`src/rtl/maj_tt_scanner.sv`:
```
// Sweeps all 128 minterms into a combinational function-under-test, captures its
// truth table and compares it against the EXPECTED signature.
module maj_tt_scanner #(
  parameter logic [127:0] EXPECTED = 128'hfeeaeae8eae8ea88eea8e8a8e8a8a880,
  parameter int unsigned  SETTLE   = 1
) (
  input  logic         clk,
  input  logic         rst_n,
  input  logic         start,
  input  logic         f_in,
  output logic [6:0]   x_out,
  output logic         busy,
  output logic         done,
  output logic [127:0] tt,
  output logic [7:0]   ones,
  output logic         match,
  output logic [7:0]   first_miss
);

  localparam logic [3:0] SETTLE_LAST = 4'(SETTLE - 1);

  typedef enum logic [1:0] {IDLE, DRIVE, SAMPLE, DONE} state_t;

  state_t       state_q;
  logic [6:0]   idx_q;
  logic [3:0]   settle_cnt_q;
  logic [6:0]   x_out_q;
  logic         busy_q;
  logic         done_q;
  logic [127:0] tt_q;
  logic [7:0]   ones_q;
  logic         match_q;
  logic [7:0]   first_miss_q;

  logic         miss_d;
  logic [7:0]   ones_d;
  logic [6:0]   idx_d;

  assign miss_d = f_in ^ EXPECTED[idx_q];
  assign ones_d = ones_q + {7'd0, f_in};
  assign idx_d  = idx_q + 7'd1;

  always_ff @(posedge clk) begin
    if (!rst_n) begin
      state_q      <= IDLE;
      idx_q        <= 7'd0;
      settle_cnt_q <= 4'd0;
      x_out_q      <= 7'd0;
      busy_q       <= 1'b0;
      done_q       <= 1'b0;
      tt_q         <= '0;
      ones_q       <= 8'd0;
      match_q      <= 1'b0;
      first_miss_q <= 8'h80;
    end else begin
      done_q <= 1'b0;
      case (state_q)
        IDLE, DONE: begin
          if (start) begin
            state_q      <= DRIVE;
            busy_q       <= 1'b1;
            idx_q        <= 7'd0;
            settle_cnt_q <= 4'd0;
            x_out_q      <= 7'd0;
            tt_q         <= '0;
            ones_q       <= 8'd0;
            match_q      <= 1'b0;
            first_miss_q <= 8'h80;
          end else begin
            state_q <= IDLE;
          end
        end
        DRIVE: begin
          if (settle_cnt_q == SETTLE_LAST) begin
            settle_cnt_q <= 4'd0;
            state_q      <= SAMPLE;
          end else begin
            settle_cnt_q <= settle_cnt_q + 4'd1;
          end
        end
        SAMPLE: begin
          tt_q[idx_q] <= f_in;
          ones_q      <= ones_d;
          if (miss_d && first_miss_q[7])
            first_miss_q <= {1'b0, idx_q};
          if (idx_q == 7'd127) begin
            state_q <= DONE;
            busy_q  <= 1'b0;
            done_q  <= 1'b1;
            // Table matches only if no earlier miss and the last minterm agrees.
            match_q <= first_miss_q[7] & ~miss_d;
          end else begin
            idx_q   <= idx_d;
            x_out_q <= idx_d;
            state_q <= DRIVE;
          end
        end
        default: state_q <= IDLE;
      endcase
    end
  end

  assign x_out      = x_out_q;
  assign busy       = busy_q;
  assign done       = done_q;
  assign tt         = tt_q;
  assign ones       = ones_q;
  assign match      = match_q;
  assign first_miss = first_miss_q;

endmodule

```
`config.mk`:
```
export PLATFORM = ihp-sg13g2
export DESIGN_NAME = maj_tt_scanner
export DESIGN_NICKNAME = d
export VERILOG_FILES = /design/src/rtl/maj_tt_scanner.sv
export SDC_FILE = /design/constraint.sdc
export NUM_CORES = 1
export LEC_CHECK = 0
export BUFFER_PORTS_ARGS = -buffer_cell sg13g2_buf_4
export CAP_MARGIN = 15
export CORE_ASPECT_RATIO = 0.75
export CORE_MARGIN = 17
export CORE_UTILIZATION = 62
export CTS_BUF_LIST = sg13g2_buf_8 sg13g2_buf_16
export CTS_CLUSTER_SIZE = 8
export DETAILED_ROUTE_END_ITERATION = 8
export GPL_TIMING_DRIVEN = 0
export PLACE_DENSITY = 0.91
export SYNTH_ARGS = -nofsm -noshare
export SYNTH_HDL_FRONTEND = slang
export SYNTH_SLANG_ARGS = --single-unit
```
`constraint.sdc`:
```
create_clock -name clk -period 2.6 [get_ports clk]
set_clock_uncertainty 0.05 [all_clocks]
set_input_delay 0.13 -clock clk [delete_from_list [all_inputs] [get_ports clk]]
set_output_delay 0.13 -clock clk [all_outputs]
set_load 0.005 [all_outputs]
```
Word-level counts from Yosys, hierarchy flattened. Memories as Yosys holds them, arrays and structs flattened. A register that Yosys moved wholly into a read port is not among the register bits. Index checks and enable logic that the tools add are counted.

Word-level logic and storage cells: 70. Memory bits (read-only): 128. Register bits after elaboration: 160. Memories: 1. Input port bits: 4.

Magnitude comparators: 2. Bitwise gates (word level): 3. Reduce and logical (&&, ||, !) cells: 13. $add $sub $neg: 3. Eq/ne operators: 9. Mux-type cells: 30.

Memories: (name not given) (words 128, bits a word 1, rd ports 1, clocked after memory_dff 1, wr ports 0, RTL line 39) `assign miss_d = f_in ^ EXPECTED[idx_q];`.

Operators by type and width (count): case mux 128 bit (2 select lines) (1); bitwise mux 128 bit (1); two-way mux 128 bit (1); case mux 8 bit (2 select lines) (2); two-way mux 7 bit (4); two-way mux 8 bit (3); case mux 7 bit (2 select lines) (1); inequality test 2 bit (second input constant) (5); AND reduction 3 bit (3); adder 8 x 1 -> 8 bit (1); less-than comparator 7 x 8 -> 1 bit (second input constant) (1); two-way mux 1 bit (8); two-way mux 4 bit (2); case mux 4 bit (2 select lines) (1); adder 7 x 1 -> 7 bit (second input constant) (1); demux 1 bit (select 7 bit) (1); equality test 7 bit (second input constant) (1); greater-or-equal comparator 7 x 1 -> 1 bit (second input constant) (1); case mux 2 bit (3 select lines) (1); AND reduction 2 bit (3); adder 4 x 1 -> 4 bit (second input constant) (1); equality test 2 bit (second input constant) (2); logical NOT 4 bit (1); two-way mux 2 bit (2); 9 further kinds (12).

Depth between registers and ports, before layout. Gate-level depths: netlist of the first run.

Word-level depth: 7. Gate-level depth with buffers: 11. Mapped depth without buffers: 6.

Worst setup path after synthesis of the first run. OpenSTA, ideal clock, no wires.

Kind: register to register. Start point: reg x_out_q[2] (netlist: x_out[2]). End point: reg with a tool-made name. Required time: 2.412 ns. Arrival time: 1.138 ns. Path slack: 1.274 ns. Cell stages (with the launch flop): 8. Library setup time: 0.138 ns. Clock period less this slack: 1.326 ns. Path through: dfrbpq_1 -> buf_16 -> nand4_1 -> or2_1 -> o21ai_1 -> and4_1 -> o21ai_1 -> a221oi_1.

RTL lines: start: declaration (RTL line 27) `logic [6:0] x_out_q;`; start signal: assignment (RTL line 94) `x_out_q <= idx_d;`.

Worst setup path after layout of the first run.
Start point: reg state_q[0]. End point: reg tt_q[79] (netlist: tt[79]).

Longest elaborated chain between the ends: 4.

Ends and longest elaborated chain: start: declaration (RTL line 24) `state_t state_q;`; start signal: assignment (RTL line 45) `state_q <= IDLE;`; start signal: assignment (RTL line 60) `state_q <= DRIVE;`; start signal: assignment (RTL line 70) `state_q <= IDLE;`; equality test 2 bit / logical NOT 2 bit (equally long branches) (RTL line 57) `case (state_q)`; OR reduction 2 bit (RTL line 57); inequality test 2 bit (no line) / nonzero test 2 bit (equally long branches); AND reduction 2 bit (no line); end signal: indexed assignment (RTL line 82) `tt_q[idx_q] <= f_in;`; end: declaration (RTL line 30) `logic [127:0] tt_q;`.

Parallel ways exist; a longest one is shown, timed or not. A chain may end at the register's enable or synchronous reset.

==> summary.log, run 1 <==
[worst_hold_path] worst min-delay path endpoint ones[3]$_SDFFE_PN0P_
[status] violations in the final reports max-fanout violations
[synthesis] cell accounting for the most synthesized area sg13g2_dfrbpq_1
[detailed_routing] violation count after the first detailed-routing iteration 750
[cts] clk root buf sg13g2_buf_8
[finish] net total in the final layout 1480
[synthesis] flip-flop cell with the highest count after synthesis sg13g2_dfrbpq_1
[floorplanning] Placeable Area 25150 sq um
[global_routing] remaining global-route overflow 0
[placed_design] GP Congestion 0.5247
[finish] fraction of final layout cells sized beyond drive strength 1 17.63%
[power] maximum resistive drop on vdd 3443 uV
[cts] count of instances resized after the clock tree is built 0
[global_routing] wire length of the first global-routing pass 68670 um
[cts] number of sinks on the clock net 161
[power] Lkg Pwr 0.4041 uW
[global_routing] pin count of the biggest net entering global routing 17
[cts] maximum clock insertion buffer count 3
[floorplanning] Die X 219.2 um
[worst_hold_path] min-delay src start
[cts] Skew-Pair Late Insertion Delay 0.37 ns
[timing] setup repair after global routing missed its margin false
[finish] Synth-to-Final Area Change 35.20%
[detailed_routing] detailed-route vias per instance 6.254
[detailed_routing] Routed Metal3 length 20330 um
[timing] worst slew margin relative to its limit 79.91%
[timing] total of endpoints with negative setup slack in the final report 0
[timing] Final Hold Violating Endpoints 0
[detailed_routing] length of routed wiring on Metal2 20880 um
[timing] Worst-Margin Slew 0.5037 ns
[timing] shortest clock period the worst path allows after layout 2.334 ns
[synthesis] Syn. warnings 1
[critical_path] Data required, critical path 2.78 ns
[synthesis] number of unique standard cell types used by synthesis 33
[run] number of violations of the max-capacitance limit 0
[detailed_routing] Routed wire per std cell 30.91 um
[critical_path] setup slack of the most critical reg-to-reg path 0.27 ns
[synthesis] Area contributors post-synth sg13g2_dfrbpq_1 (49%), sg13g2_nand3_1 (10%), sg13g2_a21oi_1 (6.2%), sg13g2_mux2_1 (5.7%), sg13g2_and2_1 (4.9%)
[detailed_routing] router iterations before antenna repair 5
[placed_design] HPWL after detailed placement 33640 um
[critical_path] destination of the worst register-to-register timing path tt[79]$_SDFFE_PN0P_
[finish] combined area of the multi-input logic cells 6942 sq um
[floorplanning] # rows 36
[detailed_routing] sum of Metal4 wire segment lengths after detailed routing 4105 um
[cts] level count of the clock H-tree 5
[cts] clock input transition at the sequential cells of the worst setup and hold paths 0.03 ns
[global_routing] number of global-route vias before repair 8971
[floorplanning] height of the die 172.9 um
[timing] peak clock frequency supported by timing 0.4284 GHz
[floorplanning] number of placed I/O pins 158
[synthesis] share of synthesized area occupied by flip-flops and latches 49.47%
[finish] diode count 0
[synthesis] most frequent cells after synthesis sg13g2_nand3_1 (180), sg13g2_dfrbpq_1 (161), sg13g2_a21oi_1 (109)
[detailed_routing] Routed Wire Length 45590 um
[synthesis] most frequently used cell type in the post-synthesis netlist sg13g2_nand3_1
[timing] period utilisation layout 89.77%
[synthesis] cell count after synthesis 1015
[cts] hold_buf cts 1
[global_routing] gr usage total 15.82%
[status] status complete, but fails checks
[placed_design] number of buffers inserted by port buffering 154
[critical_path] CP endpoint kind flop
[critical_path] worst-case reg-to-reg path depth 12
[floorplanning] number of well taps 0
[synthesis] number of synthesized register bits 161
[critical_path] cell-by-cell listing of the critical path buf_2, buf_1, xnor2_1, nand2_1, buf_2, buf_1, buf_2, buf_1, buf_2, buf_1, nand3_1, a21oi_1
[floorplanning] Die ar. 37890 sq um
[detailed_routing] top routing layer in use Metal5
[worst_hold_path] Hold Path Cell Cnt 3
[timing] worst hold-check slack 0.05056 ns
[global_routing] initial antenna violation count 0
[timing] sum of negative setup slack 0 ns
[floorplanning] Initial Util 63.41%
[critical_path] Worst Path Max Fanout 8
[finish] number of fillers in the final layout 879
[finish] Register Area 7887 sq um
[critical_path] slowest library cell on the worst path sg13g2_buf_1
[cts] number of post-CTS setup repair buffers 0
[cts] clock tree from TritonCTS done
[detailed_routing] total number of vias 9224
[synthesis] top cell type's share of synthesized area 49.47%
[critical_path] type of the worst setup path reg2reg
[critical_path] highest cell delay on the worst timing path 0.24 ns
[timing] Pins Over Slew Limit 0
[critical_path] arrival time at the worst endpoint 2.52 ns
[synthesis] mean post-synth cell area 15.71 sq um
[cts] total CTS buffers 49
[detailed_routing] residual antenna-violating net count after detailed routing 0
[worst_hold_path] Hold/Removal Path Class in2reg
[timing] pins over their fanout limit 1
[critical_path] RR Startpoint state_q[0]$_SDFFE_PN0P_
[synthesis] Mapped Area 15940 sq um
[critical_path] Setup crit start kind flop
[detailed_routing] number of DRC violations after detailed routing 0
[power] Cell Pwr Density 292.1 nW/um^2
-- area by class of cell --
cell class | instances | share of cell area, %
sequential | 161 | 36.59
multi-input combinational | 727 | 32.20
timing repair buffer | 250 | 13.64
clock buffer | 49 | 6.978
tie | 161 | 5.420
buffer | 112 | 4.789
inverter | 14 | 0.3535
clock inverter | 1 | 0.02525
-- worst max path at each step --
stage	start	endpoint	slack (ns)
4_1_cts	state_q[0]$_SDFFE_PN0P_	tt[79]$_SDFFE_PN0P_	0.34
6_report	state_q[0]$_SDFFE_PN0P_	tt[79]$_SDFFE_PN0P_	0.27
2_1_floorplan	x_out[2]$_SDFFE_PN0P_	flop	1.27
3_3_place_gp	x_out[2]$_SDFFE_PN0P_	tt[23]$_SDFFE_PN0P_	0.96
3_5_place_dp	state_q[0]$_SDFFE_PN0P_	tt[79]$_SDFFE_PN0P_	0.42
5_1_grt	state_q[0]$_SDFFE_PN0P_	tt[79]$_SDFFE_PN0P_	0.15
-- flip-flops by register name, summed over array words and instances, names as in the netlist, named ones only --
signal        count
match             1
tt              128
first_miss        8
settle_cnt_q      4
busy              1
x_out             7
done              1
state_q           2
ones              8
-- metal layers --
metal	GRT usage, %	up-vias
Metal1	-	4325
Metal2	37.69	4260
Metal4	1.717	24
Metal5	0.1099	-
Metal3	25.19	615
-- where the power goes --
part	total, uW	switching [uW]	internal (uW)
clock network	2690	864	1830
logic	245	186	58.8
registers	3360	2.95	3360
total	6300	1050	5240
-- cell families (layout without fill, tap and decap cells) --
logic type | Yosys count | after routing | synth area share [%]
AND/OR/NAND/NOR | 525 | 525 | 28.68
AO/OA/AOI/OAI | 149 | 149 | 8.898
buffers and inverters | 126 | 426 | 6.953
flip-flops | 161 | 161 | 49.47
XOR/XNOR | 3 | 3 | 0.2731
other | 1 | 161 | 0.04552
multiplexers | 50 | 50 | 5.690
-- placed cells by master, fill, tap and decap left out, drive strengths merged, types with 6 or more instances in the layout --
cell type and instances:
nand2b 38, inv 15, nand3 180, nor3 12, tiehi 161, and2 87
nand3b 6, nand2 110, mux2 50, dfrbpq 161, buf 410, nor2 56
a21oi 110, or2 8, a221oi 7, o21ai 25, nand4 10, nor2b 9
-- critical path, delay by kind of cell, from the launching register on --
family / cells / cell delay, ns
AND/OR/NAND/NOR: 2 / 0.24
flip-flops: 1 / 0.19
buffers and inverters: 8 / 1.41
AO/OA/AOI/OAI: 1 / 0.14
XOR/XNOR: 1 / 0.17
-- per-stage QoR --
step / total power, uW / std cells / worst slack (ns) / util (%) / cell area [sq um]
6_report: 6296 / 1475 / 0.2660 / 85.72 / 21560
5_1_grt: 6412 / 1475 / 0.1497 / 85.72 / 21560
4_1_cts: 6267 / 1475 / 0.3415 / 85.72 / 21560
3_5_place_dp: 3614 / 1424 / 0.4246 / 79.65 / 20030
3_3_place_gp: 3579 / 1329 / 0.9610 / 76.91 / 19340
2_1_floorplan: 3525 / 1175 / 1.274 / - / 17110
Power figures use the tool's default switching activity.
==> run 2, diff against run 1 <==
REMOVE_ABC_BUFFERS = 1   (was unset)
==> run 2 against run 1 <==
The flow still finishes with violations (max-fanout violations). Largest cell class unchanged. Cell area is 2.5% lower. Critical path type unchanged. Global-route usage is 1.1 points lower. Critical path depth is 2 lower. Core utilization is 2.1 points lower. Sequential share of layout area is 0.93 points higher.
==> summary.log, run 2 (synthesized netlist as in run 1, its figures left out) <==
[worst_hold_path] Hold/Removal Path Class in2reg [unchanged]
[placed_design] GP Congestion 0.5130 [was 0.5247]
[critical_path] arrival time at the worst endpoint 2.41 ns [was 2.52 ns]
[timing] pins over their fanout limit 1 [unchanged]
[critical_path] type of the worst setup path reg2reg [unchanged]
[critical_path] CP most frequent cell sg13g2_buf_1
[floorplanning] number of well taps 0 [unchanged]
[cts] clock input transition at the sequential cells of the worst setup and hold paths 0.03 ns [about the same]
[critical_path] setup slack of the most critical reg-to-reg path 0.39 ns [was 0.27 ns]
[finish] top library cells by usage in the layout, fill and taps aside sg13g2_nand3_1 (180), sg13g2_dfrbpq_1 (161), sg13g2_tiehi (161) [unchanged]
[floorplanning] Placeable Area 25150 sq um [unchanged]
[global_routing] remaining global-route overflow 0 [unchanged]
[detailed_routing] total number of vias 8860 [was 9224]
[global_routing] pin count of the biggest net entering global routing 17 [unchanged]
[critical_path] slowest library cell on the worst path sg13g2_buf_1 [unchanged]
[finish] fraction of final layout cells sized beyond drive strength 1 14.97% [was 17.63%]
[detailed_routing] number of DRC violations after detailed routing 0 [unchanged]
[critical_path] Setup crit start kind flop [unchanged]
[finish] Synth-to-Final Area Change 31.85% [was 35.20%]
[detailed_routing] Routed wire per std cell 29.64 um [was 30.91 um]
[floorplanning] # rows 36 [unchanged]
[timing] setup repair after global routing missed its margin false [unchanged]
[global_routing] number of global-route vias before repair 8760 [was 8971]
[power] total power draw 6236 uW [was 6296 uW]
[detailed_routing] violation count after the first detailed-routing iteration 871 [was 750]
[finish] leading cell type in the layout, fill and taps excluded sg13g2_nand3_1 [unchanged]
[cts] clk root buf sg13g2_buf_8 [unchanged]
[global_routing] initial antenna violation count 0 [unchanged]
[cts] Skew-Pair Late Insertion Delay 0.37 ns [about the same]
[global_routing] gr usage total 14.75% [was 15.82%]
[timing] sum of negative setup slack 0 ns [unchanged]
[run] number of violations of the max-capacitance limit 0 [unchanged]
[cts] total CTS buffers 49 [unchanged]
[placed_design] total instance count after detailed placement 1380 [was 1424]
[global_routing] wire length of the first global-routing pass 65100 um [was 68670 um]
[power] Lkg Pwr 0.4197 uW [was 0.4041 uW]
[critical_path] CP endpoint kind flop [unchanged]
[timing] worst hold-check slack 0.03309 ns [was 0.05056 ns]
[timing] Worst-Margin Slew 0.3596 ns [was 0.5037 ns]
[critical_path] highest cell delay on the worst timing path 0.24 ns [about the same]
[critical_path] CP delay by family, top simple AND/OR/NAND/NOR gates [was buffers and inverters]
[floorplanning] Initial Util 63.41% [unchanged]
[power] Cell Pwr Density 296.6 nW/um^2 [was 292.1 nW/um^2]
[timing] worst slew margin relative to its limit 85.66% [was 79.91%]
[cts] number of sinks on the clock net 161 [unchanged]
[critical_path] total buffers and inverters traversed by the critical path 4 [was 8]
[critical_path] Worst Path Max Fanout 8 [unchanged]
[cts] level count of the clock H-tree 5 [unchanged]
[timing] total of endpoints with negative setup slack in the final report 0 [unchanged]
[finish] post-layout util 83.60% [was 85.72%]
[timing] Final Hold Violating Endpoints 0 [unchanged]
[cts] hold_buf cts 0 [was 1]
[placed_design] HPWL after detailed placement 31370 um [was 33640 um]
[timing] period utilisation layout 84.89% [was 89.77%]
[detailed_routing] residual antenna-violating net count after detailed routing 0 [unchanged]
[detailed_routing] Routed Wire Length 42390 um [was 45590 um]
[floorplanning] height of the die 172.9 um [unchanged]
[floorplanning] number of placed I/O pins 158 [unchanged]
[floorplanning] Die X 219.2 um [unchanged]
[cts] number of post-CTS setup repair buffers 0 [unchanged]
[finish] number of non-filler instances in the completed layout 1430 [was 1475]
[timing] Pins Over Slew Limit 0 [unchanged]
[floorplanning] Die ar. 37890 sq um [unchanged]
[finish] diode count 0 [unchanged]
[timing] peak clock frequency supported by timing 0.4531 GHz [was 0.4284 GHz]
[detailed_routing] detailed-route vias per instance 6.196 [was 6.254]
[cts] count of instances resized after the clock tree is built 0 [unchanged]
[placed_design] number of buffers inserted by port buffering 157 [was 154]
[finish] max reg flops 128 [unchanged]
[finish] net total in the final layout 1435 [was 1480]
[critical_path] cell-by-cell listing of the critical path buf_1, nand2b_1, buf_1, nor2_1, nand2b_1, buf_1, buf_1, nand2b_1, mux2_1, and2_1 [was buf_2, buf_1, xnor2_1, nand2_1, buf_2, buf_1, buf_2, buf_1, buf_2, buf_1, nand3_1, a21oi_1]
[status] violations in the final reports max-fanout violations [unchanged]
[status] status complete, but fails checks [unchanged]
[cts] clock tree from TritonCTS done [unchanged]
[detailed_routing] router iterations before antenna repair 5 [unchanged]
[timing] shortest clock period the worst path allows after layout 2.207 ns [was 2.334 ns]
[critical_path] Data required, critical path 2.80 ns [was 2.78 ns]
[cts] maximum clock insertion buffer count 3 [unchanged]
[power] maximum resistive drop on vdd 5760 uV [was 3443 uV]
## run 2: cell types whose count changed in the layout (fill, tap and decap cells not counted), sizes merged
cell,before,now
buf,410,366
dlygate4sd3,1,0
## run 2: layer usage
metal	wire length (um)	global-route usage [%]
Metal5	236	0
Metal4	3706	0.9501
Metal3	18310	22.46
Metal2	20130	37.20
## run 2: worst register-to-register path, stage by stage (launching register included)
cell and delay [ns]:
sg13g2_dfrbpq_1 0.19, sg13g2_buf_1 0.17, sg13g2_nand2b_1 0.17, sg13g2_buf_1 0.21
sg13g2_nor2_1 0.23, sg13g2_nand2b_1 0.22, sg13g2_buf_1 0.24, sg13g2_buf_1 0.21
sg13g2_nand2b_1 0.15, sg13g2_mux2_1 0.15, sg13g2_and2_1 0.08
## run 2: per-stage QoR
stage                     setup WS, ns  area [sq um]
after floorplan                -0.6177         16070
after global placement          -2.314         18350
after detailed placement        0.5138         19510
after CTS                       0.4537         21020
after global routing            0.1858         21020
final                           0.3929         21020
## run 2: final cells by class
| class | count | area, sq um |
|---|---|---|
| clock buffers | 49 | 1504 |
| clock inverters | 1 | 5.443 |
| fillers | 936 | 4124 |
| inverters | 14 | 76.20 |
| multi-input cells | 727 | 6942 |
| flip-flops and latches | 161 | 7887 |
| tie cells | 161 | 1168 |
| repair buffers | 317 | 3440 |
## run 2: path summary, 6_finish.rpt
check                           cells after the start                      endpoint                         start
worst max-delay path                               10           tt[76]$_SDFFE_PN0P_       state_q[1]$_SDFFE_PN0P_
worst min-delay path                                3           tt[62]$_SDFFE_PN0P_                         rst_n
worst max register to register                     10           tt[76]$_SDFFE_PN0P_       state_q[1]$_SDFFE_PN0P_
worst min register to register                      1  settle_cnt_q[3]$_SDFFE_PN0P_  settle_cnt_q[3]$_SDFFE_PN0P_
## run 2: where the power goes
| part | switching (uW) | internal, uW | total [uW] |
|---|---|---|---|
| combinational | 172 | 44.3 | 216 |
| clock | 833 | 1820 | 2660 |
| sequential | 2.57 | 3360 | 3360 |
| total | 1010 | 5230 | 6240 |
==> run 3, diff against run 2 <==
CORE_UTILIZATION = 52   (was 62)
PLACE_DENSITY = 0.82   (was 0.91)
clock period = 1.8 ns   (was 2.6 ns; I/O delays follow)
==> run 3 against run 2 <==
Cell area grew 1.4%. Count of clock-buffer cells in the layout unchanged. Via count down 3.6%. Sequential share of layout area fell by 0.51 points. Clock power is 45% higher. Register-to-register slack worse by 0.31 ns. Die area grew 16%. First-iteration DRC count shrank 29%. The flow still finishes with violations (max-fanout violations). Power grew 45%. Wire length decreased by 1.9%. Combinational power increased by 51%.
==> summary.log, run 3 (synthesized netlist as in run 1, its figures left out) <==
[status] status complete, but fails checks [unchanged]
[status] violations in the final reports max-fanout violations [unchanged]
[critical_path] arrival time at the worst endpoint 1.91 ns [was 2.41 ns]
[detailed_routing] Routed Wire Length 41570 um [was 42390 um]
[finish] number of non-filler instances in the completed layout 1445 [was 1430]
[cts] clk root buf sg13g2_buf_8 [unchanged]
[detailed_routing] detailed-route vias per instance 5.911 [was 6.196]
[floorplanning] number of placed I/O pins 158 [unchanged]
[power] share of power burned in the clock network 42.6% [about the same]
[detailed_routing] length of routed wiring on Metal2 20950 um [was 20130 um]
[worst_hold_path] Hold/Removal Path Class in2reg [unchanged]
[timing] setup repair after global routing missed its margin false [unchanged]
[detailed_routing] router iterations before antenna repair 5 [unchanged]
[power] maximum resistive drop on vdd 12720 uV [was 5760 uV]
[cts] Skew-Pair Late Insertion Delay 0.37 ns [about the same]
[global_routing] wire length of the first global-routing pass 63030 um [was 65100 um]
[cts] level count of the clock H-tree 5 [unchanged]
[cts] maximum clock insertion buffer count 3 [unchanged]
[finish] final std cell area, no fill 21320 sq um [was 21020 sq um]
[finish] post-layout util 71.72% [was 83.60%]
[detailed_routing] violation count after the first detailed-routing iteration 616 [was 871]
[floorplanning] # rows 39 [was 36]
[timing] Pins Over Slew Limit 0 [unchanged]
[floorplanning] Die X 236.2 um [was 219.2 um]
[placed_design] GP Congestion 0.5271 [was 0.5130]
[placed_design] cell area after placement 19550 sq um [was 19510 sq um]
[critical_path] type of the worst setup path reg2reg [unchanged]
[detailed_routing] top routing layer in use Metal5 [unchanged]
[floorplanning] number of well taps 0 [unchanged]
[detailed_routing] Routed wire per std cell 28.77 um [was 29.64 um]
[run] number of violations of the max-capacitance limit 0 [unchanged]
[detailed_routing] number of DRC violations after detailed routing 0 [unchanged]
[power] internal power consumption 7565 uW [was 5228 uW]
[finish] net total in the final layout 1450 [was 1435]
[placed_design] total instance count after detailed placement 1385 [was 1380]
[placed_design] number of buffers inserted by port buffering 157 [unchanged]
[timing] shortest clock period the worst path allows after layout 1.722 ns [was 2.207 ns]
[finish] max reg flops 128 [unchanged]
[power] sequential cell fraction of total power 53.7% [was 53.9%]
[global_routing] pin count of the biggest net entering global routing 17 [unchanged]
[critical_path] Worst Path Max Fanout 8 [unchanged]
[timing] total of endpoints with negative setup slack in the final report 0 [unchanged]
[cts] number of sinks on the clock net 161 [unchanged]
[detailed_routing] Routed Metal3 length 18820 um [was 18310 um]
[cts] clock input transition at the sequential cells of the worst setup and hold paths 0.03 ns [about the same]
[power] total power draw 9036 uW [was 6236 uW]
[floorplanning] Placeable Area 29720 sq um [was 25150 sq um]
[power] Lkg Pwr 0.6674 uW [was 0.4197 uW]
[critical_path] Data required, critical path 1.99 ns [was 2.80 ns]
[cts] total CTS buffers 49 [unchanged]
[finish] fraction of final layout cells sized beyond drive strength 1 18.06% [was 14.97%]
[critical_path] Setup crit start kind flop [unchanged]
[floorplanning] Initial Util 53.65% [was 63.41%]
[global_routing] initial antenna violation count 0 [unchanged]
[global_routing] number of global-route vias before repair 8616 [was 8760]
[detailed_routing] sum of Metal4 wire segment lengths after detailed routing 1776 um [was 3706 um]
[detailed_routing] residual antenna-violating net count after detailed routing 0 [unchanged]
[critical_path] CP endpoint kind flop [unchanged]
[timing] peak clock frequency supported by timing 0.5808 GHz [was 0.4531 GHz]
[cts] clock tree from TritonCTS done [unchanged]
[timing] Worst-Margin Slew 0.2728 ns [was 0.3596 ns]
[detailed_routing] total number of vias 8542 [was 8860]
[power] sw power 1470 uW [was 1007 uW]
[finish] leading cell type in the layout, fill and taps excluded sg13g2_nand3_1 [unchanged]
[global_routing] remaining global-route overflow 0 [unchanged]
[finish] Synth-to-Final Area Change 33.68% [was 31.85%]
[floorplanning] height of the die 185.7 um [was 172.9 um]
[placed_design] HPWL after detailed placement 32190 um [was 31370 um]
[power] Switching Share 16.27% [was 16.15%]
[finish] diode count 0 [unchanged]
[finish] top library cells by usage in the layout, fill and taps aside sg13g2_nand3_1 (180), sg13g2_buf_4 (164), sg13g2_dfrbpq_1 (161), sg13g2_tiehi (161), sg13g2_buf_1 (134) [was sg13g2_nand3_1 (180), sg13g2_dfrbpq_1 (161), sg13g2_tiehi (161)]
[timing] pins over their fanout limit 1 [unchanged]
[timing] Final Hold Violating Endpoints 0 [unchanged]
[timing] period utilisation layout 95.66% [was 84.89%]
[timing] worst slew margin relative to its limit 89.12% [was 85.66%]
[power] share of power burned in combinational logic 3.6% [was 3.5%]
[global_routing] gr usage total 12.45% [was 14.75%]
[power] Cell Pwr Density 423.9 nW/um^2 [was 296.6 nW/um^2]
[floorplanning] Die ar. 43850 sq um [was 37890 sq um]
run 3: cell count changes in the layout (fill, tap and decap cells not counted), moves of 2 or more:
cell	previous run	this run
sg13g2_dlygate4sd3_1	0	2
sg13g2_nor2_2	0	3
sg13g2_buf_8	33	35
sg13g2_buf_4	157	164
sg13g2_nor2_1	56	53
sg13g2_buf_2	0	30
sg13g2_buf_1	160	134
run 3: cell type report:
| class | count | area, sq um |
|---|---|---|
| multi-input cells | 727 | 6969 |
| repair buffers | 332 | 3705 |
| flip-flops and latches | 161 | 7887 |
| tie cells | 161 | 1168 |
| clock buffers | 49 | 1504 |
| inverters | 14 | 76.20 |
| fillers | 1411 | 8404 |
| clock inverters | 1 | 5.443 |
run 3: timing repair:
| action | in CTS | in global routing |
|---|---|---|
| endpoints found under the hold margin | 5 | 0 |
| hold buffers | 2 | 0 |
| endpoints found under the setup margin | 111 | 113 |
| setup buffers | 4 | 9 |
| resized for setup | 28 | 27 |
| gates cloned | 0 | 0 |
| pin swaps | 4 | 5 |
run 3: critical path, stage by stage (launching register included):
cell,delay (ns)
sg13g2_dfrbpq_1,0.17
sg13g2_buf_1,0.14
sg13g2_buf_2,0.14
sg13g2_buf_2,0.13
sg13g2_nand4_1,0.12
sg13g2_buf_4,0.12
sg13g2_o21ai_1,0.13
sg13g2_nand4_1,0.20
sg13g2_a221oi_1,0.21
sg13g2_a21o_2,0.12
sg13g2_a221oi_1,0.06
run 3: worst paths after layout:
| path | startpoint | to | slack (ns) | cells after the start |
|---|---|---|---|---|
| max | x_out[3]$_SDFFE_PN0P_ | flop | 0.08 | 10 |
| min reg2reg | settle_cnt_q[3]$_SDFFE_PN0P_ | settle_cnt_q[3]$_SDFFE_PN0P_ | 0.25 | 1 |
| max reg2reg | x_out[3]$_SDFFE_PN0P_ | flop | 0.08 | 10 |
| min | f_in | tt[55]$_SDFFE_PN0P_ | 0.23 | 5 |
run 3: power by group through the flow:
stage / Combinational [uW] / Sequential, uW / Clock (uW)
finish: 327 / 4860 / 3850
global route: 361 / 4850 / 4030
CTS: 306 / 4860 / 3860
detailed placement: 297 / 4900 / 0
global placement: 225 / 4900 / 0
floorplan: 129 / 4900 / 0
run 3: layer usage:
metal | up-vias | track usage (%)
Metal1 | 4264 | -
Metal5 | - | 0
Metal3 | 290 | 20.18
Metal4 | 2 | 0.3303
Metal2 | 3986 | 30.42
run 3: per-stage QoR:
stage          setup TNS, ns  worst slack [ns]  hold WS [ns]
3_3_place_gp         -331.09            -3.205        0.2336
5_1_grt                    0          0.003747        0.2296
6_report                   0           0.07814        0.2328
2_1_floorplan        -117.16            -1.418        0.1054
3_5_place_dp          -24.75           -0.5690        0.2363
4_1_cts                    0          0.008518        0.1985
